**config.mk**
```make
export PLATFORM = ihp-sg13g2
export DESIGN_NAME = scalar_fu_arbiter_flat
export DESIGN_NICKNAME = d
export VERILOG_FILES = /design/src/rtl/scalar_fu_arbiter_if.sv /design/src/rtl/scalar_fu_arbiter.sv /design/src/flat_wrapper.sv
export SDC_FILE = /design/constraint.sdc
export NUM_CORES = 1
export LEC_CHECK = 0
export BUFFER_PORTS_ARGS = -buffer_cell sg13g2_buf_2
export CAP_MARGIN = 0
export CORE_ASPECT_RATIO = 0.7
export CORE_MARGIN = 20
export CORE_UTILIZATION = 44
export CTS_CLUSTER_DIAMETER = 150
export DETAILED_ROUTE_END_ITERATION = 12
export PLACE_DENSITY = 0.83
export SYNTH_ARGS = -nofsm -noshare
export SYNTH_HDL_FRONTEND = slang
export SYNTH_SLANG_ARGS = --single-unit
```
**constraint.sdc**
```tcl
create_clock -name clk -period 1.4 [get_ports clk]
set_clock_uncertainty 0.15 [all_clocks]
set_input_delay 0.07 -clock clk [delete_from_list [all_inputs] [get_ports clk]]
set_output_delay 0.07 -clock clk [all_outputs]
set_load 0.02 [all_outputs]
```
**src/rtl/scalar_fu_arbiter_if.sv**
```systemverilog
// Request, scalar-FU and response bundle for scalar_fu_arbiter.
// The slave modport is the arbiter side; master is requesters plus the FU.
interface scalar_fu_arbiter_if #(
    parameter int NUM_REQ     = 4,
    parameter int DATA_WIDTH  = 8,
    parameter int ALUOP_WIDTH = 3
);
    localparam int ID_WIDTH = $clog2(NUM_REQ);

    logic [NUM_REQ-1:0]             req_valid;
    logic [NUM_REQ-1:0]             req_ready;
    logic [NUM_REQ*DATA_WIDTH-1:0]  req_a;
    logic [NUM_REQ*DATA_WIDTH-1:0]  req_b;
    logic [NUM_REQ*ALUOP_WIDTH-1:0] req_aluop;
    logic [DATA_WIDTH-1:0]          fu_a;
    logic [DATA_WIDTH-1:0]          fu_b;
    logic [ALUOP_WIDTH-1:0]         fu_aluop;
    logic [2*DATA_WIDTH-1:0]        fu_out;
    logic                           rsp_valid;
    logic                           rsp_ready;
    logic [ID_WIDTH-1:0]            rsp_id;
    logic [2*DATA_WIDTH-1:0]        rsp_data;
    logic                           rsp_err;

    modport master (
        output req_valid, req_a, req_b, req_aluop, fu_out, rsp_ready,
        input  req_ready, fu_a, fu_b, fu_aluop, rsp_valid, rsp_id, rsp_data, rsp_err
    );

    modport slave (
        input  req_valid, req_a, req_b, req_aluop, fu_out, rsp_ready,
        output req_ready, fu_a, fu_b, fu_aluop, rsp_valid, rsp_id, rsp_data, rsp_err
    );
endinterface

```
**src/rtl/scalar_fu_arbiter.sv**
```systemverilog
// Round-robin sharing of one combinational scalar FU among NUM_REQ requesters.
// Define SCALAR_FU_ARB_OPCHK_EN to reject aluop codes above RSH with rsp_err.
module scalar_fu_arbiter #(
    parameter int NUM_REQ     = 4,
    parameter int DATA_WIDTH  = 8,
    parameter int ALUOP_WIDTH = 3
) (
    input  logic                 clk,
    input  logic                 rst,
    scalar_fu_arbiter_if.slave   bus
);
    localparam int ID_WIDTH  = $clog2(NUM_REQ);
    localparam int RES_WIDTH = 2 * DATA_WIDTH;
    localparam logic [ALUOP_WIDTH-1:0] ALUOP_ADD = ALUOP_WIDTH'(0);

    typedef enum logic [1:0] {
        ST_IDLE = 2'd0,
        ST_EXEC = 2'd1,
        ST_RESP = 2'd2
    } state_e;

    function automatic logic [ID_WIDTH-1:0] wrap_add(input logic [ID_WIDTH-1:0] base,
                                                     input int step);
        int sum;
        sum = int'(base) + step;
        sum = (sum >= NUM_REQ) ? (sum - NUM_REQ) : sum;
        return ID_WIDTH'(sum);
    endfunction

    state_e                  state_q, state_d;
    logic [ID_WIDTH-1:0]     rr_ptr_q, rr_ptr_d;
    logic [ID_WIDTH-1:0]     id_q, id_d;
    logic [DATA_WIDTH-1:0]   fu_a_q, fu_a_d;
    logic [DATA_WIDTH-1:0]   fu_b_q, fu_b_d;
    logic [ALUOP_WIDTH-1:0]  fu_aluop_q, fu_aluop_d;
    logic [RES_WIDTH-1:0]    rsp_data_q, rsp_data_d;
    logic                    rsp_valid_q, rsp_valid_d;
    logic                    err_q, err_d;

    logic                    grant_found_s;
    logic [ID_WIDTH-1:0]     grant_idx_s;
    logic [ID_WIDTH-1:0]     cand_s;
    logic [DATA_WIDTH-1:0]   sel_a_s;
    logic [DATA_WIDTH-1:0]   sel_b_s;
    logic [ALUOP_WIDTH-1:0]  sel_aluop_s;
    logic                    illegal_s;
    logic [NUM_REQ-1:0]      req_ready_s;

    // Round-robin search from rr_ptr_q upward with wrap; first valid requester wins.
    always_comb begin
        grant_found_s = 1'b0;
        grant_idx_s   = '0;
        cand_s        = '0;
        for (int k = 0; k < NUM_REQ; k++) begin
            cand_s = wrap_add(rr_ptr_q, k);
            if (!grant_found_s && bus.req_valid[cand_s]) begin
                grant_found_s = 1'b1;
                grant_idx_s   = cand_s;
            end else begin
                grant_idx_s   = grant_idx_s;
            end
        end
    end

    // Extract the granted requester's operand slices.
    always_comb begin
        sel_a_s     = '0;
        sel_b_s     = '0;
        sel_aluop_s = '0;
        for (int i = 0; i < NUM_REQ; i++) begin
            if (grant_idx_s == ID_WIDTH'(i)) begin
                sel_a_s     = bus.req_a[i*DATA_WIDTH +: DATA_WIDTH];
                sel_b_s     = bus.req_b[i*DATA_WIDTH +: DATA_WIDTH];
                sel_aluop_s = bus.req_aluop[i*ALUOP_WIDTH +: ALUOP_WIDTH];
            end else begin
                sel_a_s     = sel_a_s;
            end
        end
    end

`ifdef SCALAR_FU_ARB_OPCHK_EN
    localparam logic [ALUOP_WIDTH-1:0] ALUOP_MAX = ALUOP_WIDTH'(4);
    assign illegal_s = (sel_aluop_s > ALUOP_MAX);
`else
    assign illegal_s = 1'b0;
`endif

    // Next-state and grant logic; every register holds unless its state updates it.
    always_comb begin
        state_d     = state_q;
        rr_ptr_d    = rr_ptr_q;
        id_d        = id_q;
        fu_a_d      = fu_a_q;
        fu_b_d      = fu_b_q;
        fu_aluop_d  = fu_aluop_q;
        rsp_data_d  = rsp_data_q;
        rsp_valid_d = rsp_valid_q;
        err_d       = err_q;
        req_ready_s = '0;

        case (state_q)
            ST_IDLE: begin
                if (grant_found_s) begin
                    req_ready_s[grant_idx_s] = 1'b1;
                    id_d     = grant_idx_s;
                    rr_ptr_d = wrap_add(grant_idx_s, 1);
                    err_d    = illegal_s;
                    if (illegal_s) begin
                        fu_a_d     = '0;
                        fu_b_d     = '0;
                        fu_aluop_d = ALUOP_ADD;
                    end else begin
                        fu_a_d     = sel_a_s;
                        fu_b_d     = sel_b_s;
                        fu_aluop_d = sel_aluop_s;
                    end
                    state_d = ST_EXEC;
                end else begin
                    state_d = ST_IDLE;
                end
            end
            ST_EXEC: begin
                // An illegal op reports zero rather than whatever the FU makes of ADD 0,0.
                if (err_q) begin
                    rsp_data_d = '0;
                end else begin
                    rsp_data_d = bus.fu_out;
                end
                rsp_valid_d = 1'b1;
                state_d     = ST_RESP;
            end
            ST_RESP: begin
                if (bus.rsp_ready) begin
                    rsp_valid_d = 1'b0;
                    state_d     = ST_IDLE;
                end else begin
                    state_d     = ST_RESP;
                end
            end
            default: begin
                rsp_valid_d = 1'b0;
                state_d     = ST_IDLE;
            end
        endcase
    end

    // State and datapath registers with synchronous reset.
    always_ff @(posedge clk) begin
        if (rst) begin
            state_q     <= ST_IDLE;
            rr_ptr_q    <= '0;
            id_q        <= '0;
            fu_a_q      <= '0;
            fu_b_q      <= '0;
            fu_aluop_q  <= ALUOP_ADD;
            rsp_data_q  <= '0;
            rsp_valid_q <= 1'b0;
            err_q       <= 1'b0;
        end else begin
            state_q     <= state_d;
            rr_ptr_q    <= rr_ptr_d;
            id_q        <= id_d;
            fu_a_q      <= fu_a_d;
            fu_b_q      <= fu_b_d;
            fu_aluop_q  <= fu_aluop_d;
            rsp_data_q  <= rsp_data_d;
            rsp_valid_q <= rsp_valid_d;
            err_q       <= err_d;
        end
    end

    assign bus.req_ready = req_ready_s;
    assign bus.fu_a      = fu_a_q;
    assign bus.fu_b      = fu_b_q;
    assign bus.fu_aluop  = fu_aluop_q;
    assign bus.rsp_valid = rsp_valid_q;
    assign bus.rsp_id    = id_q;
    assign bus.rsp_data  = rsp_data_q;
`ifdef SCALAR_FU_ARB_OPCHK_EN
    assign bus.rsp_err   = err_q;
`else
    assign bus.rsp_err   = 1'b0;
`endif
endmodule

```
**src/flat_wrapper.sv**
```systemverilog
// flat-port wrapper written by rule: the top's interface ports become plain ports
module scalar_fu_arbiter_flat 
#(
    parameter int NUM_REQ     = 4,
    parameter int DATA_WIDTH  = 8,
    parameter int ALUOP_WIDTH = 3
)
  (clk, rst, bus_req_valid, bus_req_a, bus_req_b, bus_req_aluop, bus_fu_out, bus_rsp_ready, bus_req_ready, bus_fu_a, bus_fu_b, bus_fu_aluop, bus_rsp_valid, bus_rsp_id, bus_rsp_data, bus_rsp_err);
  scalar_fu_arbiter_if #(.NUM_REQ(NUM_REQ), .DATA_WIDTH(DATA_WIDTH), .ALUOP_WIDTH(ALUOP_WIDTH)) bus_i ();
  input  logic clk;
  input  logic rst;
  input wire logic [$bits(bus_i.req_valid)-1:0] bus_req_valid;
  input wire logic [$bits(bus_i.req_a)-1:0] bus_req_a;
  input wire logic [$bits(bus_i.req_b)-1:0] bus_req_b;
  input wire logic [$bits(bus_i.req_aluop)-1:0] bus_req_aluop;
  input wire logic [$bits(bus_i.fu_out)-1:0] bus_fu_out;
  input wire logic [$bits(bus_i.rsp_ready)-1:0] bus_rsp_ready;
  output wire logic [$bits(bus_i.req_ready)-1:0] bus_req_ready;
  output wire logic [$bits(bus_i.fu_a)-1:0] bus_fu_a;
  output wire logic [$bits(bus_i.fu_b)-1:0] bus_fu_b;
  output wire logic [$bits(bus_i.fu_aluop)-1:0] bus_fu_aluop;
  output wire logic [$bits(bus_i.rsp_valid)-1:0] bus_rsp_valid;
  output wire logic [$bits(bus_i.rsp_id)-1:0] bus_rsp_id;
  output wire logic [$bits(bus_i.rsp_data)-1:0] bus_rsp_data;
  output wire logic [$bits(bus_i.rsp_err)-1:0] bus_rsp_err;
  assign bus_i.req_valid = bus_req_valid;
  assign bus_i.req_a = bus_req_a;
  assign bus_i.req_b = bus_req_b;
  assign bus_i.req_aluop = bus_req_aluop;
  assign bus_i.fu_out = bus_fu_out;
  assign bus_i.rsp_ready = bus_rsp_ready;
  assign bus_req_ready = bus_i.req_ready;
  assign bus_fu_a = bus_i.fu_a;
  assign bus_fu_b = bus_i.fu_b;
  assign bus_fu_aluop = bus_i.fu_aluop;
  assign bus_rsp_valid = bus_i.rsp_valid;
  assign bus_rsp_id = bus_i.rsp_id;
  assign bus_rsp_data = bus_i.rsp_data;
  assign bus_rsp_err = bus_i.rsp_err;
  scalar_fu_arbiter #(.NUM_REQ(NUM_REQ), .DATA_WIDTH(DATA_WIDTH), .ALUOP_WIDTH(ALUOP_WIDTH)) u_core (.clk(clk), .rst(rst), .bus(bus_i));
endmodule
```
==> qor.tcl, run 1 <==
set qor(clkLatencyLatePin_ps) 230
set qor(clock_h_tree_levels) 3
set qor(wl_metal2_um) 9030
set qor(critPathKind) {flip-flop to flip-flop}
set qor(fin_nets) 762
set qor(grt_overall_usage_pct) 10.8
set qor(drv_fanout) 0
set qor(drt_pre_antenna_iters) 4
set qor(failed_checks) {setup timing}
set qor(slew_violations) 0
set qor(outcome) {complete, but fails checks}
set qor(power_frac_comb_pct) 33.8
set qor(cp_top_family) {compound AO/OA/AOI/OAI gates}
set qor(start_kind) {flip-flop}
set qor(number_of_global_route_vias_before_repair) 3594
set qor(die_height_um) 129
set qor(number_of_antenna_repair_diodes) 0
set qor(num_io_pins) 142
set qor(timing.final.crit_share_pct) 101
set qor(initial_util_pct) 47.2
set qor(syn_to_final_growth_pct) 69.9
set qor(clock_buffer_depth) 2
set qor(total_switching_power_w) 0.000952
set qor(antenna_found_initial) 0
set qor(globalRoute.busiestLayer) {Metal2}
set qor(ir_worst_vdd_uv) 7330
set qor(n_fill_cell) 404
set qor(drcViolationCount) 0
set qor(clock_sink_count) 42
set qor(post_route_cells_drive_above_1_share_pct) 27.9
set qor(cts_root_buf) {sg13g2_buf_4}
set qor(use_metal3_pct) 15.6
set qor(worst-path-max-fanout) 7
set qor(well_tap_count) 0
set qor(yosysSeqAreaShare_pct) 41.4
set qor(syn_inst) 359
set qor(synthDistinctLibCells) 23
set qor(synth_top_area_cell) {sg13g2_dfrbpq_1}
set qor(clockPowerShare_pct) 14.5
set qor(metal4_wirelength_um) 1210
set qor(dieArea_um2) 21500
set qor(grt_pass1_wl_um) 25700
set qor(rows) 22
set qor(worst-path-buf-inv) 2
set qor(overflow) 0
set qor(tritoncts_buffers) 9
set qor(yosys_most_used_dff) {sg13g2_dfrbpq_1}
set qor(setup_slack_ps) -18.1
set qor(setup-violations-final) 8
set qor(fp.dieW_um) 167
set qor(seq_power_share_pct) 51.7
set qor(switching_share_pct) 25.9
set qor(crit_path_end_kind) {flip-flop}
set qor(netlist_area_before_placement_um2) 4980
set qor(totalPowerFinal_w) 0.00367
set qor(holdCritPathClass) {input pin to flip-flop}
set qor(required_ps) 1340
set qor(ys_seq_elements) 42
set qor(p_int_w) 0.00272
set qor(final.min_clock_period_ps) 1420
set qor(tritoncts) {built}
set qor(detailroute.via_count) 3616
set qor(worstMarginPinSlew_ps) 225
set qor(finalCoreUtilization_pct) 80.2
set qor(grt_setup_unrepaired) {true}
set qor(wl_metal3_um) 7390
set qor(drt_iter0_drc) 217
set qor(use_metal2_pct) 29.2
set qor(synth_largest_type_area_fraction_pct) 41.4
set qor(timing.final.hold_violations) 0
set qor(leakage_nw) 215
set qor(routed_wire_length_um) 17600
set qor(clk_pin_slew_worst_paths_ps) 50
set qor(port-buffer-count) 140
set qor(floorplan.core_area_um2) 10500
set qor(max_slew_margin_pct) 91.0
set qor(vias_per_cell) 5.42
set qor(wire_per_inst_um) 26.4
set qor(place.detailed.hpwl_um) 11600
set qor(critical_path.slowest_cell) {sg13g2_dfrbpq_2}
set qor(cp.arrival_ps) 1360
set qor(achievable-frequency_ghz) 0.705
set qor(route.antenna.remaining_nets) 0
set qor(netlist_top_cells_count) {sg13g2_a21oi_1, sg13g2_nand2_1, sg13g2_o21ai_1, sg13g2_dfrbpq_1, sg13g2_inv_1}
set qor(ys_warn_count) 1
set qor(netlist_top_cells_area) {sg13g2_dfrbpq_1, sg13g2_a21oi_1, sg13g2_nand2_1}
set qor(max_cap_viol_count) 0
set qor(grtUsagemetal4_pct) 0.329
set qor(path_cells) {nor2b_2 -> a21o_1 -> a221oi_1 -> buf_4 -> buf_8 -> mux2_2 -> o21ai_1}
set qor(worst_hold_slack_ps) 20.1
set qor(cpPeakStageDelay_ps) 240
set qor(p_per_area_nw_per_um2) 434
set qor(routabilityCongestion) 0.612
set qor(mean_syn_cell_area_um2) 13.9
set qor(grt_max_degree) 9
state kept, by name, indices dropped and copies added (netlist names):
signal / count
u_core.bus.rsp_data: 16
u_core.bus.fu_b: 8
u_core.state_q: 2
u_core.bus.rsp_valid: 1
u_core.bus.fu_aluop: 3
u_core.rr_ptr_q: 2
u_core.bus.rsp_id: 2
u_core.bus.fu_a: 8
power by group through the flow:
stage / registers (W) / logic [W] / clock network, W
final: 0.00190 / 0.00124 / 0.000531
after global routing: 0.00191 / 0.00133 / 0.000593
after CTS: 0.00189 / 0.00115 / 0.000549
after detailed placement: 0.00191 / 0.000979 / 0
after global placement: 0.00190 / 0.000957 / 0
after floorplan: 0.00199 / 0.000512 / 0
final timing paths:
kind                              from                      to  slack (ps)  depth (start not counted)
setup / recovery    u_core.rr_ptr_q[1]      u_core.bus.fu_a[2]         -20                          7
hold / removal        bus_req_aluop[2]  u_core.bus.fu_aluop[2]          20                          4
setup reg to reg    u_core.rr_ptr_q[1]      u_core.bus.fu_a[2]         -20                          7
hold reg to reg   u_core.bus.rsp_id[0]    u_core.bus.rsp_id[0]         150                          2
timing repair:
item,in CTS,in global routing
gates resized for setup,5,20
pin swaps,2,9
endpoints found under the hold margin,37,0
hold buffers,87,0
setup endpoints to repair,12,23
setup buffers,3,1
routing by layer:
layer,up-vias,share of wire (%)
Metal1,1785,-
Metal2,1655,51
Metal3,176,42
Metal4,0,6.9
Metal5,-,0
worst reg2reg max path: stages, from the launching register on:
cell and delay, ps:
sg13g2_dfrbpq_2 240, sg13g2_nor2b_2 60, sg13g2_a21o_1 110, sg13g2_a221oi_1 190
sg13g2_buf_4 170, sg13g2_buf_8 90, sg13g2_mux2_2 180, sg13g2_o21ai_1 90
cell families (layout without fill, tap and decap cells):
family / after synthesis / after routing / share of synthesized area (%)
AO/OA/AOI/OAI: 127 / 127 / 25.1
AND/OR/NAND/NOR: 106 / 106 / 16.8
buffers and inverters: 63 / 330 / 9.30
flip-flops: 42 / 42 / 41.4
multiplexers: 19 / 19 / 7.11
other: 2 / 43 / 0.292
through the flow:
stage                     instances  area (um2)  worst slack [ps]  TNS, ps
after floorplan                 400        5270              19.1        0
after global placement          561        6700              27.3        0
after detailed placement        561        6700             -42.4     -140
after CTS                       666        8330              3.31        0
after global routing            667        8450             -80.2    -1030
final                           667        8450             -18.1    -59.2
cell type report:
cell class	instances	area, um2	share of cell area (%)
Tie cell	43	312	3.69
Timing Repair Buffer	275	3240	38.3
Sequential cell	42	2060	24.4
Clock buffer	9	131	1.55
Clock inverter	6	32.7	0.386
Inverter	40	218	2.58
Multi-Input combinational cell	252	2460	29.1
placed cells by master (no fill, tap or decap), drive strengths merged:
cell type and count:
a21o 21, a21oi 57, a221oi 4, and2 1
buf 197, dfrbpq 42, dlygate4sd3 87, inv 46
mux2 19, nand2 57, nand2b 4, nand3 1
nor2 15, nor2b 20, nor3 2, nor4 1
o21ai 45, or2 5, tiehi 42, tielo 1
Power figures use the tool's default switching activity.
==> inputs of run 2 (changes only) <==
- CAP_MARGIN: 0 -> not set
- CORE_UTILIZATION: 44 -> 40
- PLACE_DENSITY: 0.83 -> 0.77
==> qor.tcl, run 2 (synthesized netlist as in run 1, its figures left out) <==
set qor(clkLatencyLatePin_ps) 240
set qor(critPathKind) {flip-flop to primary output}
set qor(cp_top_family) {buffers and inverters}
set qor(crit_path_end_kind) {primary output}
set qor(grt_max_degree) 9
set qor(clock_buffer_depth) 2
set qor(post_route_cells_drive_above_1_share_pct) 27.4
set qor(vias_per_cell) 5.29
set qor(well_tap_count) 0
set qor(overflow) 0
set qor(worst-path-buf-inv) 4
set qor(setup-violations-final) 1
set qor(grt_pass1_wl_um) 24300
set qor(max_cap_viol_count) 0
set qor(n_fill_cell) 504
set qor(clock_h_tree_levels) 3
set qor(leakage_nw) 275
set qor(achievable-frequency_ghz) 0.712
set qor(syn_to_final_growth_pct) 70.3
set qor(drcViolationCount) 0
set qor(place.detailed.hpwl_um) 11300
set qor(final.min_clock_period_ps) 1400
set qor(mostFrequentLayoutCell) {sg13g2_buf_2}
set qor(cts_root_buf) {sg13g2_buf_4}
set qor(routabilityCongestion) 0.600
set qor(drt_pre_antenna_iters) 4
set qor(number_of_global_route_vias_before_repair) 3519
set qor(drt_iter0_drc) 204
set qor(holdCritPathClass) {input pin to flip-flop}
set qor(tritoncts) {built}
set qor(max_slew_margin_pct) 90.4
set qor(ir_worst_vdd_uv) 6840
set qor(floorplan.core_area_um2) 11600
set qor(fp.dieW_um) 173
set qor(failed_checks) {setup timing}
set qor(routed_wire_length_um) 16600
set qor(grt_setup_unrepaired) {true}
set qor(tritoncts_buffers) 9
set qor(drv_fanout) 0
set qor(worst_hold_slack_ps) 57.3
set qor(timing.final.hold_violations) 0
set qor(fin_nets) 764
set qor(dieArea_um2) 23100
set qor(rows) 23
set qor(setup_slack_ps) -4.10
set qor(number_of_antenna_repair_diodes) 0
set qor(tns_ps) -4.10
set qor(worstMarginPinSlew_ps) 241
set qor(initial_util_pct) 43.0
set qor(required_ps) 1180
set qor(detailroute.via_count) 3541
set qor(num_io_pins) 142
set qor(p_per_area_nw_per_um2) 433
set qor(start_kind) {flip-flop}
set qor(antenna_found_initial) 0
set qor(clock_sink_count) 42
set qor(timing.final.crit_share_pct) 100
set qor(number_of_flip_flops_under_the_largest_register_name) 16
set qor(port-buffer-count) 140
set qor(outcome) {complete, but fails checks}
set qor(grt_overall_usage_pct) 9.41
set qor(die_height_um) 133
set qor(route.antenna.remaining_nets) 0
set qor(place_ws_ps) -4.50
set qor(finalCoreUtilization_pct) 73.3
set qor(most-common-layout-cells) {sg13g2_buf_2, sg13g2_dlygate4sd3_1, sg13g2_nand2_1, sg13g2_a21oi_1, sg13g2_inv_1}
set qor(cpPeakStageDelay_ps) 220
set qor(totalPowerFinal_w) 0.00367
set qor(slew_violations) 0
set qor(path_cells) {buf_2 -> nand2b_1 -> a21oi_1 -> buf_4 -> buf_1 -> nor2_1 -> nor2_1 -> buf_2}
set qor(worst-path-max-fanout) 8
set qor(critical_path.slowest_cell) {sg13g2_dfrbpq_1}
set qor(wire_per_inst_um) 24.7
set qor(cp.arrival_ps) 1180
set qor(clk_pin_slew_worst_paths_ps) 50
[run 2: cell count changes in the layout (fill, tap and decap cells not counted), sizes merged]
cell | previous run | this run
buf | 197 | 198
dlygate4sd3 | 87 | 88
[run 2: what timing repair did]
| item | CTS | global route |
|---|---|---|
| pin swaps | 2 | 9 |
| endpoints found under the setup margin | 7 | 22 |
| setup buffers | 5 | 2 |
| hold endpoints to repair | 37 | 0 |
| hold buffers | 88 | 0 |
| gates resized for setup | 4 | 17 |
[run 2: path summary, 6_finish.rpt]
kind	start	to	slack, ps	depth (start not counted)
max	u_core.rr_ptr_q[0]	bus_req_ready[2]	-4	8
min	bus_req_aluop[10]	u_core.bus.fu_aluop[1]	60	6
max reg2reg	u_core.rr_ptr_q[1]	u_core.bus.fu_a[2]	-4	7
min reg2reg	u_core.bus.rsp_data[4]	u_core.bus.rsp_data[4]	150	2
[run 2: tightest hold or removal path, stage by stage]
cell            delay, ps
sg13g2_buf_2           60
sg13g2_nand2_1         30
sg13g2_a21oi_1         30
sg13g2_a21oi_1         80
sg13g2_a21oi_1         70
sg13g2_a21o_1          80
[run 2: cell type report]
type	count	area [um2]	share of cell area, %
Tie cell	43	312	3.68
Inverter	40	218	2.57
Timing Repair Buffer	277	3260	38.5
Clock inverter	6	32.7	0.385
Multi-Input combinational cell	252	2460	29.0
Sequential cell	42	2060	24.3
Clock buffer	9	131	1.54
[run 2: per-layer routing]
layer	share of wire (%)	wire length (um)	global-route usage (%)	vias up
Metal3	42	7000	14.4	169
Metal5	0.097	16	0	-
Metal2	51	8490	24.1	1582
Metal1	-	-	-	1788
Metal4	6.3	1050	0.521	2
[run 2: power breakdown]
part           internal (W)  switching (W)
combinational      0.000639       0.000594
clock              0.000249       0.000292
sequential          0.00183      0.0000565
[run 2: stage by stage]
step	area, um2	instances
4_1_cts	8350	667
2_1_floorplan	5270	400
3_3_place_gp	6700	559
6_report	8470	669
3_5_place_dp	6700	559
5_1_grt	8470	669
==> inputs of run 3 (changes only) <==
- PLACE_DENSITY: 0.77 -> not set
- PLACE_DENSITY_LB_ADDON: not set -> 0.1
==> qor.tcl, run 3 (synthesized netlist as in run 1, its figures left out) <==
set qor(vias_per_cell) 5.12
set qor(crit_path_frequent_cell) {sg13g2_buf_8}
set qor(ir_worst_vdd_uv) 6840
set qor(grt_setup_unrepaired) {true}
set qor(final.min_clock_period_ps) 1370
set qor(p_per_area_nw_per_um2) 428
set qor(number_of_flip_flops_under_the_largest_register_name) 16
set qor(post_layout_nonfiller_instances) 677
set qor(clock_sink_count) 42
set qor(critPathKind) {flip-flop to primary output}
set qor(place_ws_ps) -22.3
set qor(floorplan.core_area_um2) 11600
set qor(syn_to_final_growth_pct) 73.3
set qor(drcViolationCount) 0
set qor(setup_slack_ps) 28.6
set qor(overflow) 0
set qor(worst-path-max-fanout) 6
set qor(route.antenna.remaining_nets) 0
set qor(die_height_um) 133
set qor(grt_overall_usage_pct) 9.33
set qor(clkLatencyLatePin_ps) 230
set qor(path_cells) {buf_8 -> a21o_1 -> a221oi_1 -> buf_2 -> nor2b_2 -> buf_8}
set qor(clock_buffer_depth) 2
set qor(drt_pre_antenna_iters) 4
set qor(tritoncts) {built}
set qor(num_io_pins) 142
set qor(grtUsagemetal4_pct) 0.280
set qor(required_ps) 1180
set qor(leakage_nw) 262
set qor(dieArea_um2) 23100
set qor(setup-violations-final) 0
set qor(finalInstanceArea_um2) 8620
set qor(worstMarginPinSlew_ps) 218
set qor(drt_iter0_drc) 239
set qor(cp.arrival_ps) 1150
set qor(post_dp_cell_area_um2) 6760
set qor(grt_max_degree) 9
set qor(port-buffer-count) 140
set qor(timing.final.hold_violations) 0
set qor(cpPeakStageDelay_ps) 210
set qor(critical_path.slowest_cell) {sg13g2_dfrbpq_2}
set qor(outcome) {finished clean}
set qor(clk_pin_slew_worst_paths_ps) 50
set qor(achievable-frequency_ghz) 0.729
set qor(detailroute.via_count) 3467
set qor(well_tap_count) 0
set qor(mostFrequentLayoutCell) {sg13g2_buf_2}
set qor(most-common-layout-cells) {sg13g2_buf_2, sg13g2_dlygate4sd3_1, sg13g2_nand2_1, sg13g2_a21oi_1, sg13g2_inv_1}
set qor(slew_violations) 0
set qor(n_fill_cell) 518
set qor(fin_nets) 772
set qor(grt_pass1_wl_um) 24400
set qor(place_inst) 560
set qor(finalCoreUtilization_pct) 74.6
set qor(holdCritPathClass) {input pin to flip-flop}
set qor(tritoncts_buffers) 9
set qor(start_kind) {flip-flop}
set qor(globalRoute.busiestLayer) {Metal2}
set qor(use_metal3_pct) 14.3
set qor(area.sequential_um2) 2060
set qor(routed_wire_length_um) 15900
set qor(number_of_global_route_vias_before_repair) 3618
set qor(use_metal2_pct) 24.1
set qor(initial_util_pct) 43.0
set qor(routabilityCongestion) 0.583
set qor(antenna_found_initial) 0
set qor(number_of_antenna_repair_diodes) 0
set qor(post_route_cells_drive_above_1_share_pct) 27.6
set qor(drv_fanout) 0
set qor(cts_root_buf) {sg13g2_buf_4}
set qor(timing.final.crit_share_pct) 98.0
set qor(crit_path_end_kind) {primary output}
set qor(max_slew_margin_pct) 91.3
set qor(place.detailed.hpwl_um) 11500
set qor(rows) 23
set qor(clock_h_tree_levels) 3
set qor(multi_input_area_um2) 2470
set qor(max_cap_viol_count) 0
set qor(wire_per_inst_um) 23.5
set qor(fp.dieW_um) 173
==> run 3: power breakdown <==
group / switching, W / internal (W) / total (W)
Combinational: 0.000589 / 0.000680 / 0.00127
Clock: 0.000281 / 0.000249 / 0.000530
Sequential: 0.0000555 / 0.00183 / 0.00189
Total: 0.000925 / 0.00276 / 0.00369
==> run 3: area by class of cell <==
type / count / share of cell area, %
Clock buffer: 9 / 1.52
Timing Repair Buffer: 285 / 39.4
Tie cell: 43 / 3.62
Inverter: 40 / 2.53
Sequential cell: 42 / 23.9
Clock inverter: 6 / 0.379
Multi-Input combinational cell: 252 / 28.6
==> run 3: worst paths after layout <==
check,startpoint,depth (start not counted),slack [ps],to
max,u_core.rr_ptr_q[1],6,30,bus_req_ready[1]
min,bus_req_b[26],6,60,u_core.bus.fu_b[2]
max reg2reg,u_core.rr_ptr_q[1],8,30,u_core.bus.fu_aluop[0]
min reg2reg,u_core.bus.rsp_data[9],2,150,u_core.bus.rsp_data[9]
==> run 3: per-layer routing <==
| metal | vias to the layer above | wire length, um |
|---|---|---|
| Metal5 | - | 0 |
| Metal4 | 0 | 594 |
| Metal3 | 89 | 6790 |
| Metal2 | 1570 | 8550 |
| Metal1 | 1808 | - |
==> run 3: repair_timing <==
| action | in CTS | in global routing |
|---|---|---|
| setup endpoints to repair | 11 | 19 |
| resized for setup | 5 | 23 |
| hold endpoints to repair | 37 | 0 |
| setup buffers | 6 | 11 |
| pin swaps | 1 | 7 |
| hold buffers | 87 | 0 |
==> run 3: worst max-delay path: cells and delay by family (launching register included) <==
kind | cells | cell delay (ps)
flops | 1 | 210
buf+inv | 3 | 310
simple gates | 1 | 120
compound gates | 2 | 290
==> run 3: through the flow <==
step	hold slack, ps	TNS [ps]	total power, W
final	64.6	0	0.00369
after global routing	62.6	-908	0.00388
after CTS	46.9	0	0.00364
after floorplan	25.8	0	0.00250
after global placement	91.1	0	0.00291
after detailed placement	95.6	-109	0.00293
